`src/rtl/hazard_scoreboard_if.sv`:
```
// D-stage hazard controller bus: decoded D-stage operand/destination info in,
// stall and forward selects back out.
interface hazard_scoreboard_if #(
    parameter int unsigned TW   = 3,
    parameter int unsigned SELW = 2
);
    logic            d_valid;
    logic [4:0]      d_rs;
    logic [4:0]      d_rt;
    logic [TW-1:0]   d_tuse_rs;
    logic [TW-1:0]   d_tuse_rt;
    logic [4:0]      d_dst;
    logic [TW-1:0]   d_tnew;
    logic            d_md_start;
    logic            d_md_div;
    logic            d_md_use;
    logic            stall;
    logic [SELW-1:0] fwd_rs;
    logic [SELW-1:0] fwd_rt;
    logic            md_busy;

    modport master (
        output d_valid, d_rs, d_rt, d_tuse_rs, d_tuse_rt, d_dst, d_tnew,
               d_md_start, d_md_div, d_md_use,
        input  stall, fwd_rs, fwd_rt, md_busy
    );

    modport slave (
        input  d_valid, d_rs, d_rt, d_tuse_rs, d_tuse_rt, d_dst, d_tnew,
               d_md_start, d_md_div, d_md_use,
        output stall, fwd_rs, fwd_rt, md_busy
    );
endinterface

```
`src/rtl/hazard_scoreboard.sv`:
```
// Tuse/Tnew hazard scoreboard for the D stage: tracks in-flight destinations,
// derives stall and forward selects, and times mult/div HI/LO occupancy.
module hazard_scoreboard #(
    parameter int unsigned STAGES   = 3,
    parameter int unsigned TW       = 3,
    parameter int unsigned SELW     = 2,
    parameter int unsigned MULT_CYC = 5,
    parameter int unsigned DIV_CYC  = 10
) (
    input  logic                 clk,
    input  logic                 reset,
    hazard_scoreboard_if.slave   hz
);
    localparam int unsigned MAX_CYC = (DIV_CYC > MULT_CYC) ? DIV_CYC : MULT_CYC;
    localparam int unsigned CW      = $clog2(MAX_CYC + 1);
    localparam logic [TW-1:0] TUSE_NONE = {TW{1'b1}};

    logic [STAGES-1:0]          v_q, v_d;
    logic [STAGES-1:0][4:0]     dst_q, dst_d;
    logic [STAGES-1:0][TW-1:0]  tnew_q, tnew_d;
    logic [CW-1:0]              cnt_q, cnt_d;
    logic                       md_busy_q, md_busy_d;

    logic                       hit_rs, hit_rt;
    logic [TW-1:0]              mt_rs, mt_rt;
    logic [SELW-1:0]            sel_rs, sel_rt;
    logic                       stall_rs, stall_rt, md_stall, stall_c;

    // Youngest match wins: scan oldest to youngest so lower k overwrites.
    always_comb begin
        hit_rs = 1'b0;
        hit_rt = 1'b0;
        mt_rs  = '0;
        mt_rt  = '0;
        sel_rs = '0;
        sel_rt = '0;
        for (int k = int'(STAGES) - 1; k >= 0; k--) begin
            if (hz.d_rs != 5'd0 && v_q[k] && dst_q[k] == hz.d_rs) begin
                hit_rs = 1'b1;
                mt_rs  = tnew_q[k];
                sel_rs = SELW'(k + 1);
            end
            if (hz.d_rt != 5'd0 && v_q[k] && dst_q[k] == hz.d_rt) begin
                hit_rt = 1'b1;
                mt_rt  = tnew_q[k];
                sel_rt = SELW'(k + 1);
            end
        end
    end

    always_comb begin
        stall_rs = hit_rs && (hz.d_tuse_rs != TUSE_NONE) && (mt_rs > hz.d_tuse_rs);
        stall_rt = hit_rt && (hz.d_tuse_rt != TUSE_NONE) && (mt_rt > hz.d_tuse_rt);
        md_stall = hz.d_md_use && md_busy_q;
        stall_c  = hz.d_valid && (stall_rs || stall_rt || md_stall);
    end

    // Shift the scoreboard one stage, saturating Tnew at zero; a stall injects a bubble.
    always_comb begin
        v_d    = '0;
        dst_d  = '0;
        tnew_d = '0;
        v_d[0]    = hz.d_valid && !stall_c && (hz.d_dst != 5'd0);
        dst_d[0]  = hz.d_dst;
        tnew_d[0] = hz.d_tnew;
        for (int k = 1; k < int'(STAGES); k++) begin
            v_d[k]    = v_q[k-1];
            dst_d[k]  = dst_q[k-1];
            tnew_d[k] = (tnew_q[k-1] == '0) ? '0 : tnew_q[k-1] - TW'(1);
        end
    end

    // Mult/div occupancy keeps counting down even while D is frozen.
    always_comb begin
        cnt_d = cnt_q;
        if (hz.d_md_start && hz.d_valid && !stall_c) begin
            cnt_d = hz.d_md_div ? CW'(DIV_CYC) : CW'(MULT_CYC);
        end else if (cnt_q != '0) begin
            cnt_d = cnt_q - CW'(1);
        end
        md_busy_d = (cnt_d != '0);
    end

    always_ff @(posedge clk or posedge reset) begin
        if (reset) begin
            v_q       <= '0;
            dst_q     <= '0;
            tnew_q    <= '0;
            cnt_q     <= '0;
            md_busy_q <= 1'b0;
        end else begin
            v_q       <= v_d;
            dst_q     <= dst_d;
            tnew_q    <= tnew_d;
            cnt_q     <= cnt_d;
            md_busy_q <= md_busy_d;
        end
    end

    assign hz.stall   = stall_c;
    assign hz.fwd_rs  = (hit_rs && mt_rs == '0) ? sel_rs : '0;
    assign hz.fwd_rt  = (hit_rt && mt_rt == '0) ? sel_rt : '0;
    assign hz.md_busy = md_busy_q;

endmodule

```
`src/flat_wrapper.sv`:
```
// flat-port wrapper written by rule: the top's interface ports become plain ports
module hazard_scoreboard_flat 
#(
    parameter int unsigned STAGES   = 3,
    parameter int unsigned TW       = 3,
    parameter int unsigned SELW     = 2,
    parameter int unsigned MULT_CYC = 5,
    parameter int unsigned DIV_CYC  = 10
)
  (clk, reset, hz_d_valid, hz_d_rs, hz_d_rt, hz_d_tuse_rs, hz_d_tuse_rt, hz_d_dst, hz_d_tnew, hz_d_md_start, hz_d_md_div, hz_d_md_use, hz_stall, hz_fwd_rs, hz_fwd_rt, hz_md_busy);
  hazard_scoreboard_if #(.TW(TW), .SELW(SELW)) hz_i ();
  input  logic clk;
  input  logic reset;
  input wire logic [$bits(hz_i.d_valid)-1:0] hz_d_valid;
  input wire logic [$bits(hz_i.d_rs)-1:0] hz_d_rs;
  input wire logic [$bits(hz_i.d_rt)-1:0] hz_d_rt;
  input wire logic [$bits(hz_i.d_tuse_rs)-1:0] hz_d_tuse_rs;
  input wire logic [$bits(hz_i.d_tuse_rt)-1:0] hz_d_tuse_rt;
  input wire logic [$bits(hz_i.d_dst)-1:0] hz_d_dst;
  input wire logic [$bits(hz_i.d_tnew)-1:0] hz_d_tnew;
  input wire logic [$bits(hz_i.d_md_start)-1:0] hz_d_md_start;
  input wire logic [$bits(hz_i.d_md_div)-1:0] hz_d_md_div;
  input wire logic [$bits(hz_i.d_md_use)-1:0] hz_d_md_use;
  output wire logic [$bits(hz_i.stall)-1:0] hz_stall;
  output wire logic [$bits(hz_i.fwd_rs)-1:0] hz_fwd_rs;
  output wire logic [$bits(hz_i.fwd_rt)-1:0] hz_fwd_rt;
  output wire logic [$bits(hz_i.md_busy)-1:0] hz_md_busy;
  assign hz_i.d_valid = hz_d_valid;
  assign hz_i.d_rs = hz_d_rs;
  assign hz_i.d_rt = hz_d_rt;
  assign hz_i.d_tuse_rs = hz_d_tuse_rs;
  assign hz_i.d_tuse_rt = hz_d_tuse_rt;
  assign hz_i.d_dst = hz_d_dst;
  assign hz_i.d_tnew = hz_d_tnew;
  assign hz_i.d_md_start = hz_d_md_start;
  assign hz_i.d_md_div = hz_d_md_div;
  assign hz_i.d_md_use = hz_d_md_use;
  assign hz_stall = hz_i.stall;
  assign hz_fwd_rs = hz_i.fwd_rs;
  assign hz_fwd_rt = hz_i.fwd_rt;
  assign hz_md_busy = hz_i.md_busy;
  hazard_scoreboard #(.STAGES(STAGES), .TW(TW), .SELW(SELW), .MULT_CYC(MULT_CYC), .DIV_CYC(DIV_CYC)) u_core (.clk(clk), .reset(reset), .hz(hz_i));
endmodule
```
`config.mk`:
```
export PLATFORM = asap7
export DESIGN_NAME = hazard_scoreboard_flat
export DESIGN_NICKNAME = d
export VERILOG_FILES = /design/src/rtl/hazard_scoreboard_if.sv /design/src/rtl/hazard_scoreboard.sv /design/src/flat_wrapper.sv
export SDC_FILE = /design/constraint.sdc
export NUM_CORES = 1
export LEC_CHECK = 0
export ABC_AREA = 1
export BUFFER_PORTS_ARGS = -buffer_cell BUFx3_ASAP7_75t_R
export CAP_MARGIN = 20
export CORE_MARGIN = 0.5
export CORE_UTILIZATION = 60
export CORNER = TC
export CTS_CLUSTER_SIZE = 30
export DETAILED_ROUTE_END_ITERATION = 7
export PLACE_DENSITY = 0.83
export SKIP_LAST_GASP = 1
export SLEW_MARGIN = 15
export SYNTH_ARGS = -nofsm -noshare
export SYNTH_HDL_FRONTEND = slang
export SYNTH_SLANG_ARGS = --single-unit
```
`constraint.sdc`:
```
# times in ps, capacitances in fF
create_clock -name clk -period 960 [get_ports clk]
set_clock_uncertainty 15 [all_clocks]
set_input_delay 192 -clock clk [delete_from_list [all_inputs] [get_ports clk]]
set_output_delay 192 -clock clk [all_outputs]
set_load 5 [all_outputs]
```
# Word-level counts from Yosys, hierarchy flattened
# Index checks and enable logic that the tools add are counted.
# totals
input_bits	30
word_cells	83
register_bits	32
out_inout_bits	6
# op_classes
magnitude_cmp	2
mux	25
add_sub_neg	3
n_reduce_logical	36
n_eq_ne	8
# ops
operator	n
$eq A5 B5 Y1	6
$logic_and A1 B1 Y1	24
$mux W3	8
$mux W2	8
$reduce_bool A5 Y1	3
$logic_not A3 Y1	4
$mux W4	3
$reduce_bool A4 Y1	2
$gt A3 B3 Y1	2
$mux W1	6
$ne A3 B3 Y1 const B	2
$sub A3 B1 Y3 const B	2
$sub A4 B1 Y4 const B	1
$logic_or A1 B1 Y1	2
$logic_not A1 Y1	1

# Depth between registers and ports, before layout
# Gate-level depths: netlist (run 1).
# logic_depth
word_depth	15
depth_mapped	15
mapped_depth_nobuf	15

# Worst setup path after synthesis (run 1)
# OpenSTA, ideal clock, no wires.
# synth_path
kind	input to output
from	input hz_d_rt[2]
to	output hz_stall
n_path_buf	1
required_ps	753.0
path_stages	13
slack_ps	304.4
arrival_ps	448.6
path_cell_list	BUFx6f -> XNOR2x1 -> NOR2x2 -> INVx2 -> NOR2x2 -> NAND2x2 -> NOR2x1 -> AOI21x1 -> AOI21x1 -> INVx2 -> OAI21x1 -> NAND2x1 -> AND2x2
# synth_between
elab_chain_len	11
elab_cells_between_ends	22
classes_between	order compare (1); eq/ne (3); mux (6); reduce/logical (12)
# synth_rtl
item	line_no	source
from (decl)	flat_wrapper.sv:16	input wire logic [$bits(hz_i.d_rt)-1:0] hz_d_rt;
$reduce_bool A5 Y1	hazard_scoreboard.sv:43	if (hz.d_rt != 5'd0 && v_q[k] && dst_q[k] == hz.d_rt) begin
$logic_and A1 B1 Y1 (2 in series)	hazard_scoreboard.sv:43	
$mux W3 / $mux W1 (equally long branches) (3 in series)	hazard_scoreboard.sv:43	
$gt A3 B3 Y1 / $logic_and A1 B1 Y1 (equally long branches)	hazard_scoreboard.sv:53	stall_rt = hit_rt && (hz.d_tuse_rt != TUSE_NONE) && (mt_rt > hz.d_tuse_rt);
$logic_and A1 B1 Y1 (*)	hazard_scoreboard.sv:53	
$logic_or A1 B1 Y1 (*) (2 in series)	hazard_scoreboard.sv:55	stall_c = hz.d_valid && (stall_rs || stall_rt || md_stall);
$logic_and A1 B1 Y1 (*)	hazard_scoreboard.sv:55	
to (decl)	flat_wrapper.sv:24	output wire logic [$bits(hz_i.stall)-1:0] hz_stall;
# Mark *: on every way between the ends. The rest lies on a longest branch, timed or not.

# Worst setup path in the final report (run 1)
# layout_path
from	input hz_d_rt[0]
to	output hz_stall
# Same word-level chain as after synthesis.

==> metrics.txt, run 1 <==
Post-synth top flop=DFFASRHQNx1; Initial Util=0.609; Setup TNS Final=0 ps; final WL=667 um; GRT M2 Usage=0.226; Iter 0 DRT Violations=28; fin crit period=699 ps; Synth top cells by count=NAND2x1 (57), NOR2x1 (53), INVx1 (49); status=finished, final reports clean; DRT antenna net count=0; post-cts sizing count=0; peak supply drop=0.623 mV; CTS max path bufs=2; ant diodes=0; GRT Total Usage=0.102; worst slack at placement=262 ps; Final Setup Violations=0; via count=2687; M4 usage=0.0227; Worst-Margin Slew=102 ps; Pwr Density=2420 nW/um2; vias per cell=5.74; largest net degree at the start of global routing=33; CTS clk-pin slew, worst paths=37 ps; share of cells above drive strength 1=0.271; postcts setup bufs=0; Tcrit/Tclk final=0.729; worst hold slack=36.6 ps; Synth top area share=0.284; vias in the first global route=2723; Synth async-reset ratio=1.00; RSZ-0062 raised after global routing=false; Cell variety after synth=29; die width=9.43 um; Pins Over Slew Limit=0; Core ar.=70.1 um2; Post-Syn Instances=339; hold_buf cts=0; CTS HTree Levels=2; slew margin rel.=0.680; Mapped Area=42.7 um2; Wirelength per Cell=1.43 um; type of the most critical hold path=reg -> reg; final worst slack=261 ps; type of the worst setup path=in -> out; filler instances=394; max-cap viol count=0; area leader, netlist=DFFASRHQNx1; clk sinks=32; Final Hold Vio Count=0; Worst-Skew Late Latency=53 ps; total iterations of the first detailed-routing run=3; GRT overflow=0; number of synthesized register bits=32; crit end category=primary output; CTS root buffer=BUFx2; GPL Wtd Cong=0.553; Die Area=89.0 um2; Multi-input gate area=26.9 um2; fmax=1.43 GHz; top area cells in the synthesized netlist=DFFASRHQNx1 (28%), NAND2x1 (12%), NOR2x1 (11%); CP required=753 ps; share of the yosys chip area belonging to registers=0.284; DIE HEIGHT=9.43 um; FF+latch area=12.1 um2; IO buf count=35; synth warn=1; CTS tree=built; Worst EP arrival=492 ps; most frequent cell after synthesis=NAND2x1; Area Growth Syn to Fin=13.8%; DP Wirelength=576 um; M3 Use GR=0.223; fin nets=435; row count=31; drt drc=0; # IOs=36; first-pass GRT wire length=1160 um; crit start category=input port; CP max FO=8; grt peak-use layer=M2; static leakage=0.0336 uW; number of CTS-inserted buffers=5; synthesized area per cell=0.126 um2
==> cells by family after synthesis <==
family          count (synthesis)  share of synthesized area
simple gates                  163                      0.390
buf+inv                        63                     0.0834
compound gates                 55                      0.146
flops                          32                      0.284
xor+xnor                       25                     0.0950
other cells                     1                    0.00103
==> layout make-up <==
class / count / area share
Tap cell: 62 / 0.0372
Tie cell: 32 / 0.0288
Clock buffer: 5 / 0.00751
Clock inverter: 3 / 0.00570
Inverter: 55 / 0.0516
Sequential cell: 32 / 0.250
Multi-Input combinational cell: 243 / 0.554
Timing Repair Buffer: 36 / 0.0648
==> report_power, final <==
part / total [uW] / leakage (uW) / internal, uW / switching [uW]
registers: 44.4 / 0.00561 / 38.1 / 6.35
logic: 50.1 / 0.0273 / 21.8 / 28.3
clock network: 22.9 / 0.000674 / 6.99 / 15.9
total: 117 / 0.0336 / 66.8 / 50.5
==> critical path: stages <==
cell and delay, ps:
BUFx3 25, NOR2x2 20, NAND3x2 16, NAND2x1 20, INVx2 12, NAND2x2 31, NOR2x1 20, AOI21x1 28
AOI21x1 22, INVx2 12, OAI21x1 17, NAND2x1 24, AND2x2 25, BUFx3 22
==> per-stage QoR <==
| stage | cells | util | total power (uW) | cell area (um2) |
|---|---|---|---|---|
| floorplan | 370 | - | 88.0 | 44.0 |
| global placement | 460 | 0.684 | 95.0 | 47.9 |
| detailed placement | 460 | 0.684 | 95.7 | 47.9 |
| CTS | 468 | 0.693 | 118 | 48.6 |
| global route | 468 | 0.693 | 122 | 48.6 |
| finish | 468 | 0.693 | 117 | 48.6 |
==> registers in the layout (all words and copies together) (netlist names) <==
register	cells
u_core.cnt_q	4
u_core.v_q	3
u_core.tnew_q	9
u_core.dst_q	5
u_core.dst_d	10
u_core.hz.md_busy	1
==> layer usage <==
layer / vias to the layer above / routed length [um] / part of all wire
M1: 1131 / - / -
M2: 1430 / 247 / 0.37
M3: 105 / 362 / 0.54
M4: 21 / 47 / 0.070
M5: 0 / 10 / 0.015
M6: 0 / 0 / 0
M7: - / 0 / 0
==> final timing paths <==
| kind | startpoint | endpoint | slack (ps) | cells after the start |
|---|---|---|---|---|
| worst max-delay path | hz_d_rt[0] | hz_stall | 261 | 14 |
| worst min-delay path | u_core.v_q[0] | u_core.v_q[1] | 37 | 1 |
| worst max register to register | u_core.dst_d[7] | u_core.cnt_q[2] | 583 | 13 |
| worst min register to register | u_core.v_q[0] | u_core.v_q[1] | 37 | 1 |
| max in group asynchronous | reset | u_core.tnew_q[3] | 746 | 3 |
| min in group asynchronous | reset | u_core.cnt_q[2] | 149 | 3 |
==> cell usage in the layout (no fill, tap or decap) <==
cell and n:
NAND2x1 57, NOR2x1 53, INVx1 49, BUFx3 36
DFFASRHQNx1 32, TIEHIx1 32, AOI21x1 21, OAI21x1 19
AND2x2 16, XOR2x2 13, NOR2x2 11, NAND3x1 10
XNOR2x2 9, AO21x1 7, INVx2 5, NOR3x1 5
BUFx2 5, OA21x2 4, AND3x1 3, NAND2x2 3
AOI22x1 3, XNOR2x1 2, NAND3x2 2, INVx4 2
INVx3 1, XOR2x1 1, OA211x2 1, OR4x1 1
OR5x1 1, AND3x2 1, INVx5 1
Power figures use the tool's default switching activity.
==> run 2: changes to the inputs <==
==> constraint.sdc (replaced) <==
# times in ps, capacitances in fF
create_clock -name clk -period 730 [get_ports clk]
set_clock_uncertainty 15 [all_clocks]
set_input_delay 146 -clock clk [delete_from_list [all_inputs] [get_ports clk]]
set_output_delay 146 -clock clk [all_outputs]
set_load 5 [all_outputs]
==> run 2 against run 1 <==
Via count grew 3.4%. Die area unchanged. Critical path depth is the same. Count of clock-buffer cells in the layout stayed put. Sequential power is 31% higher. Design area unchanged. Largest cell class unchanged.
==> metrics.txt, run 2 (same netlist as run 1, synthesis figures left out) <==
hold path cells=1 (unchanged); type of the most critical hold path=reg -> reg (unchanged); net load switching power=66.1 uW (was 50.5 uW); Pins Over Slew Limit=0 (unchanged); Pwr Density=3170 nW/um2 (was 2420 nW/um2); via count=2778 (was 2687); R2R Setup Slk=350 ps (was 583 ps); Area Growth Syn to Fin=13.8% (unchanged); final WL=672 um (was 667 um); CP peak stage delay=31 ps (about the same); vias per cell=5.94 (was 5.74); GRT overflow=0 (unchanged); max-cap viol count=0 (unchanged); IO buf count=35 (unchanged); clk sinks=32 (unchanged); DP Wirelength=584 um (was 576 um); DRT antenna net count=0 (unchanged); Worst EP arrival=448 ps (was 492 ps); die width=9.43 um (unchanged); CTS root buffer=BUFx2 (unchanged); peak supply drop=1.01 mV (was 0.623 mV); fin crit period=609 ps; Final Hold Vio Count=0 (unchanged); largest net degree at the start of global routing=33 (unchanged); GRT Total Usage=0.103 (was 0.102); placed instance count=460 (unchanged); CP required=569 ps (was 753 ps); Layout Cells excl Fill=468 (unchanged); crit start category=input port (unchanged); CTS max path bufs=2 (unchanged); post-cts sizing count=0 (unchanged); Initial Util=0.609 (unchanged); R2R cell count=13 (unchanged); Worst Hold Launch=u_core.v_q[0] (unchanged); share of cells above drive strength 1=0.271 (unchanged); type of the worst setup path=in -> out (unchanged); Tcrit/Tclk final=0.834; power share of the sequential group=0.378 (about the same); first-pass GRT wire length=1160 um (unchanged); most frequent cells in the layout=NAND2x1 (57), NOR2x1 (53), INVx1 (49) (unchanged); row count=31 (unchanged); Hold EP=u_core.v_q[1] (unchanged); slew margin rel.=0.695 (was 0.680); static leakage=0.0336 uW (unchanged); Setup TNS Final=0 ps (unchanged); reg-to-reg critical path endpoint=u_core.cnt_q[3] (was u_core.cnt_q[2]); M3 Wirelength=359 um (was 362 um); drt drc=0 (unchanged); crit path cell chain=BUFx3, NOR2x2, NAND3x2, NAND2x1, INVx2, NAND2x2, NOR2x2, AOI21x1, NOR2x1, NOR2x1, OAI21x1, NAND2x1, AND2x2, BUFx3 (was BUFx3, NOR2x2, NAND3x2, NAND2x1, INVx2, NAND2x2, NOR2x1, AOI21x1, AOI21x1, INVx2, OAI21x1, NAND2x1, AND2x2, BUFx3); number of CTS-inserted buffers=5 (unchanged); M2 wire length=246 um (was 247 um); total iterations of the first detailed-routing run=3 (unchanged); GPL Wtd Cong=0.553 (about the same); Wirelength per Cell=1.44 um (was 1.43 um); max FFs per register=10 (unchanged); ant diodes=0 (unchanged); hold_buf cts=0 (unchanged); CTS HTree Levels=2 (unchanged); CTS clk-pin slew, worst paths=37 ps (about the same); status=finished, final reports clean (unchanged); CP max FO=8 (unchanged); crit end category=primary output (unchanged); crit path from=hz_d_rt[0] (unchanged); wire length on M4=55 um (was 47 um); Int Pwr=87.9 uW (was 66.8 uW); Iter 0 DRT Violations=42 (was 28); worst hold slack=36.1 ps (was 36.6 ps); Final Setup Violations=0 (unchanged); R2R Path Start=u_core.dst_d[7] (unchanged); CTS tree=built (unchanged); Clock power frac=0.194 (was 0.195); fmax=1.64 GHz; Logic pwr share=0.427 (about the same); Die Area=89.0 um2 (unchanged); Worst-Skew Late Latency=53 ps (about the same); Final Util=0.693 (unchanged); vias in the first global route=2734 (was 2723); crit path max-delay cell type=NAND2x2 (unchanged); most common cell after layout, fill and taps aside=NAND2x1 (unchanged); # IOs=36 (unchanged); Switching Share=0.429 (was 0.430); RSZ-0062 raised after global routing=false (unchanged); postcts setup bufs=0 (unchanged); Worst-Margin Slew=97.8 ps (was 102 ps); Core ar.=70.1 um2 (unchanged); DIE HEIGHT=9.43 um (unchanged); fin nets=435 (unchanged)
-- run 2: cell counts in the layout (fill, tap and decap cells not counted) --
No cell type changed its count.
-- run 2: area by class of cell --
cell class	count	area, um2
clock buffer	5	0.365
clock inverter	3	0.277
fill	398	21.5
inverter	55	2.51
multi-input combinational	243	26.9
sequential	32	12.1
tap	62	1.81
tie	32	1.40
timing repair buffer	36	3.15
-- run 2: worst max-delay path by stage --
stage	endpoint	depth (start not counted)
after global routing	hz_stall	14
after CTS	hz_stall	14
final	hz_stall	14
after global placement	hz_stall	14
after floorplan	hz_stall	13
after detailed placement	hz_stall	14
-- run 2: power by group through the flow --
stage          registers (uW)  logic, uW  clock network (uW)
6_report                 58.3       65.8                29.9
3_5_place_dp             59.8       66.0                   0
4_1_cts                  58.3       66.2                30.5
3_3_place_gp             59.6       65.2                   0
2_1_floorplan            58.4       57.3                   0
5_1_grt                  58.8       69.3                32.1
-- run 2: critical path: cells and delay by family --
kind / cells / cell delay [ps]
AOI/OAI and AO/OA: 2 / 46
and+or+nand+nor: 9 / 190
buffers and inverters: 3 / 60
-- run 2: metal layers --
metal	global-route usage	vias to the layer above	part of all wire
M6	0	0	0
M3	0.225	139	0.53
M2	0.231	1490	0.37
M7	0	-	0
M4	0.0195	19	0.082
M1	-	1130	-
M5	0.0212	0	0.016
-- run 2: metrics by stage --
step	worst slack [ps]	total power (uW)	cell area (um2)
2_1_floorplan	166	116	44.0
3_3_place_gp	125	125	47.9
3_5_place_dp	123	126	47.9
4_1_cts	122	155	48.6
5_1_grt	106	160	48.6
6_report	121	154	48.6
==> run 3: changes to the inputs <==
--- a/config.mk
+++ b/config.mk
@@ -5,15 +5,15 @@
 export SDC_FILE = /design/constraint.sdc
 export NUM_CORES = 1
 export LEC_CHECK = 0
-export ABC_AREA = 1
+export ABC_AREA = 0
 export BUFFER_PORTS_ARGS = -buffer_cell BUFx3_ASAP7_75t_R
 export CAP_MARGIN = 20
 export CORE_MARGIN = 0.5
-export CORE_UTILIZATION = 60
+export CORE_UTILIZATION = 58
 export CORNER = TC
 export CTS_CLUSTER_SIZE = 30
 export DETAILED_ROUTE_END_ITERATION = 7
-export PLACE_DENSITY = 0.83
+export PLACE_DENSITY = 0.82
 export SKIP_LAST_GASP = 1
 export SLEW_MARGIN = 15
 export SYNTH_ARGS = -nofsm -noshare
==> constraint.sdc (replaced) <==
# times in ps, capacitances in fF
create_clock -name clk -period 630 [get_ports clk]
set_clock_uncertainty 15 [all_clocks]
set_input_delay 126 -clock clk [delete_from_list [all_inputs] [get_ports clk]]
set_output_delay 126 -clock clk [all_outputs]
set_load 5 [all_outputs]
==> run 3 against run 2 <==
Power rose by 1.9%. First-iteration DRC count decreased by 24%. Clock power rose by 24%. Critical path depth fell by 4. Highest routed layer unchanged. Core utilization up 2.4 points. Worst hold slack gained 3.0 ps. Critical path type unchanged.
==> metrics.txt, run 3 <==
crit start category=input port (unchanged); DP Wirelength=460 um (was 584 um); Synth top area share=0.376 (was 0.284); R2R Path Start=u_core.dst_d[8] (was u_core.dst_d[7]); max-cap viol count=0 (unchanged); Final Hold Vio Count=0 (unchanged); most frequent cells in the layout=BUFx3 (36), INVx1 (33), DFFASRHQNx1 (32), TIEHIx1 (32), XOR2x2 (25) (was NAND2x1 (57), NOR2x1 (53), INVx1 (49)); most frequent cell after synthesis=INVx1 (was NAND2x1); top area cells in the synthesized netlist=DFFASRHQNx1 (38%), XOR2x2 (12%), NAND2x1 (4.9%) (was DFFASRHQNx1 (28%), NAND2x1 (12%), NOR2x1 (11%)); IO buf count=35 (unchanged); GRT overflow=0 (unchanged); Setup TNS Final=0 ps (unchanged); share of cells above drive strength 1=0.370 (was 0.271); Logic pwr share=0.338 (was 0.427); total iterations of the first detailed-routing run=4 (was 3); number of CTS-inserted buffers=5 (unchanged); max FFs per register=10 (unchanged); number of synthesized register bits=32 (unchanged); largest net degree at the start of global routing=33 (unchanged); R2R Setup Slk=205 ps (was 350 ps); crit path cell chain=BUFx3, OR5x1, AND3x1, AND2x2, OR3x1, AO32x1, OR3x1, AND2x2, AOI21x1, BUFx3 (was BUFx3, NOR2x2, NAND3x2, NAND2x1, INVx2, NAND2x2, NOR2x2, AOI21x1, NOR2x1, NOR2x1, OAI21x1, NAND2x1, AND2x2, BUFx3); crit end category=primary output (unchanged); Pins Over Slew Limit=0 (unchanged); Clock power frac=0.236 (was 0.194); via count=2234 (was 2778); Core ar.=53.9 um2 (was 70.1 um2); peak supply drop=1.07 mV (was 1.01 mV); Iter 0 DRT Violations=32 (was 42); vias per cell=6.51 (was 5.94); post-cts sizing count=0 (unchanged); synthesized area per cell=0.148 um2 (was 0.126 um2); net load switching power=54.0 uW (was 66.1 uW); ant diodes=0 (unchanged); CTS clk-pin slew, worst paths=32 ps (was 37 ps); crit path max-delay cell type=OR5x1 (was NAND2x2); Post-Syn Instances=218 (was 339); Final Setup Violations=0 (unchanged); DRT antenna net count=0 (unchanged); DP Area=38.0 um2 (was 47.9 um2); CTS root buffer=BUFx2 (unchanged); Worst EP arrival=436 ps (was 448 ps); slew margin rel.=0.695 (about the same); clk sinks=32 (unchanged); GPL Wtd Cong=0.554 (was 0.553); Die Area=71.5 um2 (was 89.0 um2); hold_buf cts=0 (unchanged); CTS HTree Levels=2 (unchanged); synth warn=1 (unchanged); CP required=489 ps (was 569 ps); RSZ-0062 raised after global routing=false (unchanged); power share of the sequential group=0.426 (was 0.378); most common cell after layout, fill and taps aside=BUFx3 (was NAND2x1); # IOs=36 (unchanged); DIE HEIGHT=8.46 um (was 9.43 um); CTS tree=built (unchanged); R2R cell count=8 (was 13); GRT Total Usage=0.106 (was 0.103); Worst-Skew Late Latency=51 ps (was 53 ps); Tcrit/Tclk final=0.915; Switching Share=0.344 (was 0.429); Pwr Density=4060 nW/um2 (was 3170 nW/um2); filler instances=291 (was 398); Initial Util=0.598 (was 0.609); Synth top cells by count=INVx1 (33), DFFASRHQNx1 (32), XOR2x2 (25) (was NAND2x1 (57), NOR2x1 (53), INVx1 (49)); Post-synth top flop=DFFASRHQNx1 (unchanged); Mapped Area=32.2 um2 (was 42.7 um2); final WL=558 um (was 672 um); share of the yosys chip area belonging to registers=0.376 (was 0.284); Cell variety after synth=34 (was 29); vias in the first global route=2119 (was 2734); postcts setup bufs=0 (unchanged); Setup crit end=hz_stall (unchanged); type of the most critical hold path=reg -> reg (unchanged); area leader, netlist=DFFASRHQNx1 (unchanged); fin crit period=577 ps; row count=27 (was 31); crit path from=hz_d_rt[1] (was hz_d_rt[0]); post-route cell area=38.7 um2 (was 48.6 um2); CP max FO=4 (was 8); reg-to-reg critical path endpoint=u_core.cnt_q[1] (was u_core.cnt_q[3]); Int Pwr=103 uW (was 87.9 uW); type of the worst setup path=in -> out (unchanged); Wirelength per Cell=1.63 um (was 1.44 um); fmax=1.73 GHz; status=finished, final reports clean (unchanged); fin nets=318 (was 435); static leakage=0.0269 uW (was 0.0336 uW); die width=8.46 um (was 9.43 um); drt drc=0 (unchanged); Worst-Margin Slew=97.7 ps (was 97.8 ps); Synth async-reset ratio=1.00 (unchanged); CTS max path bufs=2 (unchanged); Area Growth Syn to Fin=19.9% (was 13.8%); first-pass GRT wire length=902 um (was 1160 um); CP peak stage delay=55 ps (was 31 ps)
==> run 3: cell count changes after synthesis, moves of 10 or more <==
cell / change
OAI21x1: -14
NOR2x1: -52
AOI21x1: -14
NAND2x1: -39
NOR2x2: -11
XOR2x2: +12
NAND3x1: -10
INVx1: -16
AND3x1: +11
==> run 3: kinds of logic after synthesis <==
kind of cell / after synthesis / synth area share
AO/OA/AOI/OAI: 54 / 0.233
AND/OR/NAND/NOR: 69 / 0.209
flip-flops: 32 / 0.376
XOR/XNOR: 25 / 0.124
other: 1 / 0.00136
buffers and inverters: 37 / 0.0561
==> run 3: layout make-up <==
| class | instances | area, um2 | share of cell area |
|---|---|---|---|
| clock buffer | 7 | 0.642 | 0.0166 |
| clock inverter | 1 | 0.0729 | 0.00189 |
| inverter | 33 | 1.44 | 0.0373 |
| multi-input combinational | 148 | 18.3 | 0.472 |
| sequential | 32 | 12.1 | 0.314 |
| tap | 54 | 1.57 | 0.0407 |
| tie | 32 | 1.40 | 0.0362 |
| timing repair buffer | 36 | 3.15 | 0.0814 |
==> run 3: power groups by stage <==
stage / combinational (uW) / clock (uW) / sequential (uW)
floorplan: 42.4 / 0 / 66.5
global placement: 52.2 / 0 / 68.1
detailed placement: 53.0 / 0 / 68.4
CTS: 53.2 / 37.4 / 66.9
global route: 55.6 / 38.9 / 67.4
finish: 53.1 / 37.0 / 66.9
==> run 3: worst min path at each step <==
stage / from / end / depth (start not counted)
2_1_floorplan: u_core.v_q[0] / u_core.v_q[1] / 1
3_3_place_gp: u_core.v_q[0] / u_core.v_q[1] / 1
3_5_place_dp: u_core.v_q[0] / u_core.v_q[1] / 1
4_1_cts: u_core.v_q[0] / u_core.v_q[1] / 1
5_1_grt: u_core.v_q[0] / u_core.v_q[1] / 1
6_report: u_core.v_q[0] / u_core.v_q[1] / 1
==> run 3: per-stage QoR <==
step / total power [uW] / util / std cells / hold slack (ps) / setup slack (ps)
finish: 157 / 0.717 / 343 / 39.1 / 53.5
global route: 162 / 0.717 / 343 / 40.8 / 45.4
CTS: 157 / 0.717 / 343 / 39.1 / 54.2
detailed placement: 121 / 0.704 / 335 / 40.3 / 54.1
global placement: 120 / 0.704 / 335 / 38.4 / 58.3
floorplan: 109 / - / 249 / 34.8 / 98.7
==> run 3: critical path, delay by kind of cell <==
kind,cells,cell delay (ps)
AOI/OAI and AO/OA,2,56
buffers and inverters,2,43
and+or+nand+nor,6,208
==> run 3: metal layers <==
layer | global-route usage | routed length [um]
M2 | 0.217 | 204
M3 | 0.243 | 300
M4 | 0.0216 | 44
M5 | 0.0264 | 9
M6 | 0 | 0
M7 | 0 | 0
